File: src/rtl/yutorina_bus_arbiter.sv
// Round-robin bus arbiter for yutorina_bus: registered one-cold grants, ownership held
// while the owner requests, optional hold limit that preempts between transfers.
module yutorina_bus_arbiter #(
    parameter int NUM_M    = 4,
    parameter int OWN_W    = 2,
    parameter int MAX_HOLD = 16,
    parameter int CNT_W    = 5
) (
    input  logic             clk,
    input  logic             rst,
    input  logic [NUM_M-1:0] req_,
    input  logic             s_as_,
    output logic [NUM_M-1:0] grnt_,
    output logic [OWN_W-1:0] owner,
    output logic             owner_vld
);

    typedef enum logic {IDLE, GRANT} state_t;

    localparam logic [CNT_W-1:0] hold_max = CNT_W'(MAX_HOLD);
    localparam logic             hold_en  = (MAX_HOLD != 0);

    state_t           state;
    logic [OWN_W-1:0] last;
    logic [CNT_W-1:0] cnt;

    logic [NUM_M-1:0]   req;
    logic [2*NUM_M-1:0] rot_full;
    logic [NUM_M-1:0]   rot;
    logic [OWN_W:0]     rot_sh;
    logic               oth_any, all_any;
    logic [OWN_W-1:0]   oth_off, all_off;
    logic [OWN_W-1:0]   oth_win, all_win;
    logic               owner_req;
    logic               preempt;

    // Offset k into the rotated vector is master (last + 1 + k) mod NUM_M.
    function automatic logic [OWN_W-1:0] off_to_idx(input logic [OWN_W-1:0] base,
                                                    input logic [OWN_W-1:0] off);
        logic [OWN_W:0] s;
        s = {1'b0, base} + {1'b0, off} + (OWN_W+1)'(1);
        if (s >= (OWN_W+1)'(NUM_M))
            s = s - (OWN_W+1)'(NUM_M);
        return s[OWN_W-1:0];
    endfunction

    assign req      = ~req_;
    assign rot_sh   = {1'b0, last} + (OWN_W+1)'(1);
    assign rot_full = {req, req} >> rot_sh;
    assign rot      = rot_full[NUM_M-1:0];

    // The top offset is the last owner itself: eligible when idle, never as "another" requester.
    always_comb begin
        // NOTE: combinational blocks use blocking assignments and give every output a default
        // first, so no path leaves a variable unassigned and no latch is inferred.
        oth_any = 1'b0;
        oth_off = '0;
        all_any = 1'b0;
        all_off = '0;
        for (int k = NUM_M - 1; k >= 0; k--) begin
            if (rot[k]) begin
                all_any = 1'b1;
                all_off = OWN_W'(k);
                if (k != NUM_M - 1) begin
                    oth_any = 1'b1;
                    oth_off = OWN_W'(k);
                end
            end
        end
    end

    assign oth_win   = off_to_idx(last, oth_off);
    assign all_win   = off_to_idx(last, all_off);
    assign owner_req = |(req & ~grnt_);
    assign preempt   = hold_en && (cnt == hold_max) && s_as_ && oth_any;

    always_ff @(posedge clk or negedge rst) begin
        // NOTE: every register here is a control flop, so all of them take the async reset;
        // sequential state is always written with non-blocking assignments.
        if (!rst) begin
            state     <= IDLE;
            grnt_     <= '1;
            owner     <= '0;
            owner_vld <= 1'b0;
            cnt       <= '0;
            last      <= OWN_W'(NUM_M - 1);
        end else begin
            case (state)
                IDLE: begin
                    if (all_any) begin
                        state     <= GRANT;
                        grnt_     <= ~(NUM_M'(1) << all_win);
                        owner     <= all_win;
                        owner_vld <= 1'b1;
                        last      <= all_win;
                        cnt       <= '0;
                    end
                end
                GRANT: begin
                    // Release wins over preemption; both pick the same next owner.
                    if (!owner_req || preempt) begin
                        cnt <= '0;
                        if (oth_any) begin
                            grnt_ <= ~(NUM_M'(1) << oth_win);
                            owner <= oth_win;
                            last  <= oth_win;
                        end else begin
                            state     <= IDLE;
                            grnt_     <= '1;
                            owner_vld <= 1'b0;
                        end
                    end else if (cnt != hold_max) begin
                        cnt <= cnt + CNT_W'(1);
                    end
                end
                default: state <= IDLE;
            endcase
        end
    end

endmodule

File: config.mk
export PLATFORM = asap7
export DESIGN_NAME = yutorina_bus_arbiter
export DESIGN_NICKNAME = d
export VERILOG_FILES = /design/src/rtl/yutorina_bus_arbiter.sv
export SDC_FILE = /design/constraint.sdc
export NUM_CORES = 1
export LEC_CHECK = 0
export ABC_CLOCK_PERIOD_IN_PS = 290
export BUFFER_PORTS_ARGS = -buffer_cell BUFx2_ASAP7_75t_R
export CAP_MARGIN = 0
export CELL_PAD_IN_SITES_DETAIL_PLACEMENT = 1
export CELL_PAD_IN_SITES_GLOBAL_PLACEMENT = 1
export CORE_MARGIN = 1
export CORE_UTILIZATION = 46
export CORNER = TC
export DETAILED_ROUTE_END_ITERATION = 16
export PLACE_DENSITY_LB_ADDON = 0.08
export SLEW_MARGIN = 20
export SYNTH_ARGS = -nofsm -noshare
export SYNTH_HDL_FRONTEND = slang
export SYNTH_SLANG_ARGS = --single-unit
File: constraint.sdc
# times in ps, capacitances in fF
create_clock -name clk -period 290 [get_ports clk]
set_input_delay 29 -clock clk [delete_from_list [all_inputs] [get_ports clk]]
set_output_delay 29 -clock clk [all_outputs]
set_load 1 [all_outputs]
==> impl_metrics.env <==
export IMPL_outcome="completed"
export IMPL_internal_power_mw=0.284
export IMPL_cts_sinks=15
export IMPL_grt_total_usage_pct=6.84
export IMPL_io_buffers=13
export IMPL_p_leak_nw=15.3
export IMPL_row_count=22
export IMPL_hp_class="in2async"
export IMPL_wl_um=366
export IMPL_yosysWarningCount=1
export IMPL_wl_per_cell_um=1.62
export IMPL_clock_skew_ps=3.23
export IMPL_start_util_pct=48.3
export IMPL_insertion_delay_ps=45
export IMPL_grt_start_max_net_pins=16
export IMPL_finish_instance_area_um2=21.8
export IMPL_setup_viol=0
export IMPL_path_clk_slew_ps=29
export IMPL_worst_path_most_repeated_cell="AND2x2"
export IMPL_ys_ff_latch=15
export IMPL_hold_viol_final=0
export IMPL_path_max_fanout=7
export IMPL_nets=190
export IMPL_worstSetupPathType="reg2reg"
export IMPL_arrival_ps=311
export IMPL_pwr_share_comb_pct=66.3
export IMPL_slew_headroom_pct=76.7
export IMPL_critical_path_cell_chain="BUFx3, AND2x2, AOI22x1, OA21x2, BUFx6f, AND2x2, AO221x1, NAND2x1"
export IMPL_crit_path_max_incr_delay_ps=84
export IMPL_placed_cells=215
export IMPL_dp_slack_ps=-8.72
export IMPL_cp_slowest_cell="DFFASRHQNx1"
export IMPL_dp_hpwl_um=285
export IMPL_ys_seq_area_share_pct=32.2
export IMPL_drive_gt1_share_pct=39.6
export IMPL_vias=1377
export IMPL_cp_data_required_time_ps=318
export IMPL_vdd_ir_drop_max_uv=4650
export IMPL_final_antenna_net_count=0
export IMPL_dr_pass1_iters=2
export IMPL_setup_ws_ps=7.22
export IMPL_cts_root_buffer="BUFx2"
export IMPL_cts_made_buffers=3
export IMPL_overflow=0
export IMPL_dieArea_um2=67.2
export IMPL_placement_cell_area_um2=20.7
export IMPL_power_density_nw_per_um2=22000
export IMPL_synthCells=141
export IMPL_drv_slew=0
export IMPL_viasPerCell=6.09
export IMPL_power_frac_clock_pct=9.6
export IMPL_seqPwrFrac_pct=24.1
export IMPL_io_pin_count=14
export IMPL_synth_cell_types=32
export IMPL_num_antenna_cells=0
export IMPL_worst_slew_pin_slew_ps=74.7
export IMPL_ff_latch_area_um2=5.69
export IMPL_p_total_mw=0.481
export IMPL_crit_path_end_kind="flop"
export IMPL_syn_area_um2=17.7
export IMPL_die_h_um=8.20
export IMPL_drt_iter0_markers=29
export IMPL_rrSetupSlack_ps=7
export IMPL_grt_first_pass_wirelength_um=585
export IMPL_start_kind="flop"
export IMPL_drv_cap=0
export IMPL_multi_input_area_um2=10.4
export IMPL_fill_cells=299
export IMPL_clock_path_buffers=2
export IMPL_dieWidth_um=8.20
export IMPL_switching_power_mw=0.197
export IMPL_fmax_mhz=3540
export IMPL_core_area_um2=36.6
export IMPL_switching_share_pct=41.0
export IMPL_h_tree_depth=1
export IMPL_tns_ps=0
export IMPL_period_needed_ps=283
export IMPL_wl_m2_um=155
export IMPL_cts_tree="done"
export IMPL_fin_cells=226
export IMPL_fin_crit_sh_pct=97.5
export IMPL_drc=0
export IMPL_areaGrowthSynthToFinish_pct=23.6
export IMPL_first_global_vias=1306
export IMPL_dr_wl_m3_um=180
export IMPL_dr_wl_m4_um=22
export IMPL_synth_area_per_cell_um2=0.125
export IMPL_final_cell_mix="NAND2x1, BUFx2, DFFASRHQNx1, TIEHIx1, BUFx3"
export IMPL_final_common_cell="NAND2x1"
export IMPL_gp_congestion=0.467
power by group through the flow:
stage / Clock, mW / Combinational, mW / Sequential (mW)
finish: 0.0464 / 0.319 / 0.116
global route: 0.0478 / 0.336 / 0.118
CTS: 0.0464 / 0.302 / 0.116
detailed placement: 0 / 0.292 / 0.120
global placement: 0 / 0.289 / 0.119
floorplan: 0 / 0.244 / 0.111
cells in the mapped netlist:
cell type / count / area, um2
OA211x2: 6 / 0.700
INVx2: 2 / 0.117
BUFx6f: 2 / 0.292
NAND2x1: 18 / 1.57
AND2x2: 7 / 0.612
OR3x1: 6 / 0.525
AOI21x1: 7 / 0.816
BUFx2: 2 / 0.146
MAJx2: 1 / 0.131
AO32x1: 2 / 0.233
AO22x2: 1 / 0.146
AND3x1: 4 / 0.350
AOI22x1: 2 / 0.292
TIEHIx1: 1 / 0.0437
AO221x1: 3 / 0.437
BUFx3: 2 / 0.175
XNOR2x2: 1 / 0.160
INVx3: 1 / 0.0729
NOR3x1: 1 / 0.160
OR2x2: 3 / 0.262
DFFASRHQNx1: 15 / 5.69
NOR2x1: 6 / 0.525
AO21x1: 10 / 0.875
AND4x1: 2 / 0.204
OA21x2: 12 / 1.22
NAND3x1: 1 / 0.160
AO22x1: 2 / 0.262
OAI21x1: 2 / 0.233
AO21x2: 2 / 0.204
AOI221x1: 1 / 0.204
BUFx4f: 2 / 0.233
INVx1: 14 / 0.612
state kept, by name (all words and copies together), names as in the netlist:
signal,flops
cnt,5
grnt_,4
last,2
owner,2
owner_vld,1
state,1
cell families (layout without fill, tap and decap cells):
logic type                 Yosys count  count (layout)  share of synthesized area [%]
xor gates and xnor gates             1               1                          0.908
buffers and inverters               25              51                           9.32
DFF                                 15              15                           32.2
adders and majority gates            1               1                          0.743
AOI/OAI and AO/OA                   50              51                           31.8
other                                1              15                          0.248
and+or+nand+nor                     48              48                           24.8
area by class of cell:
cell class	instances	area share, %
inverter	17	3.74
clock buffer	4	1.94
timing repair buffer	30	11.6
tap	44	5.87
sequential	15	26.0
multi-input combinational	101	47.8
tie	15	3.00
critical path: cells and delay by family (launching register included):
kind / cells / cell delay [ps]
buffers and inverters: 2 / 51
AND/OR/NAND/NOR: 3 / 53
flip-flops: 1 / 84
AO/OA/AOI/OAI: 3 / 77
stage by stage:
step | hold WS [ps] | utilization (%)
after floorplan | 2.33 | -
after global placement | 40.1 | 56.6
after detailed placement | 40.4 | 56.6
after CTS | 2.60 | 58.4
after global routing | 3.67 | 59.7
final | 2.16 | 59.7
repair_timing:
action                                  CTS  global route
endpoints found under the hold margin    15             0
endpoints found under the setup margin    5             9
cloned                                    0             1
hold buffers                              1             0
resized for setup                         0             3
pin swaps                                 0             1
setup buffers                             2             3
layer usage:
metal	up-vias	GRT usage [%]	part of all wire [%]
M1	555	-	-
M2	765	16.7	42
M3	49	13.2	49
M4	8	1.23	6.0
M5	0	2.38	1.9
M6	0	0	0
M7	-	0	0
worst paths after layout:
check	end	cells after the start	from
max in group asynchronous	grnt_[2]	2	rst
worst max-delay path	grnt_[3]	8	last[1]
min in group clk	owner_vld	4	req_[3]
worst max register to register	grnt_[3]	8	last[1]
worst min-delay path	owner[0]	2	rst
worst min register to register	owner[1]	1	owner[1]
Note: power is estimated with default switching activity, not from simulation.
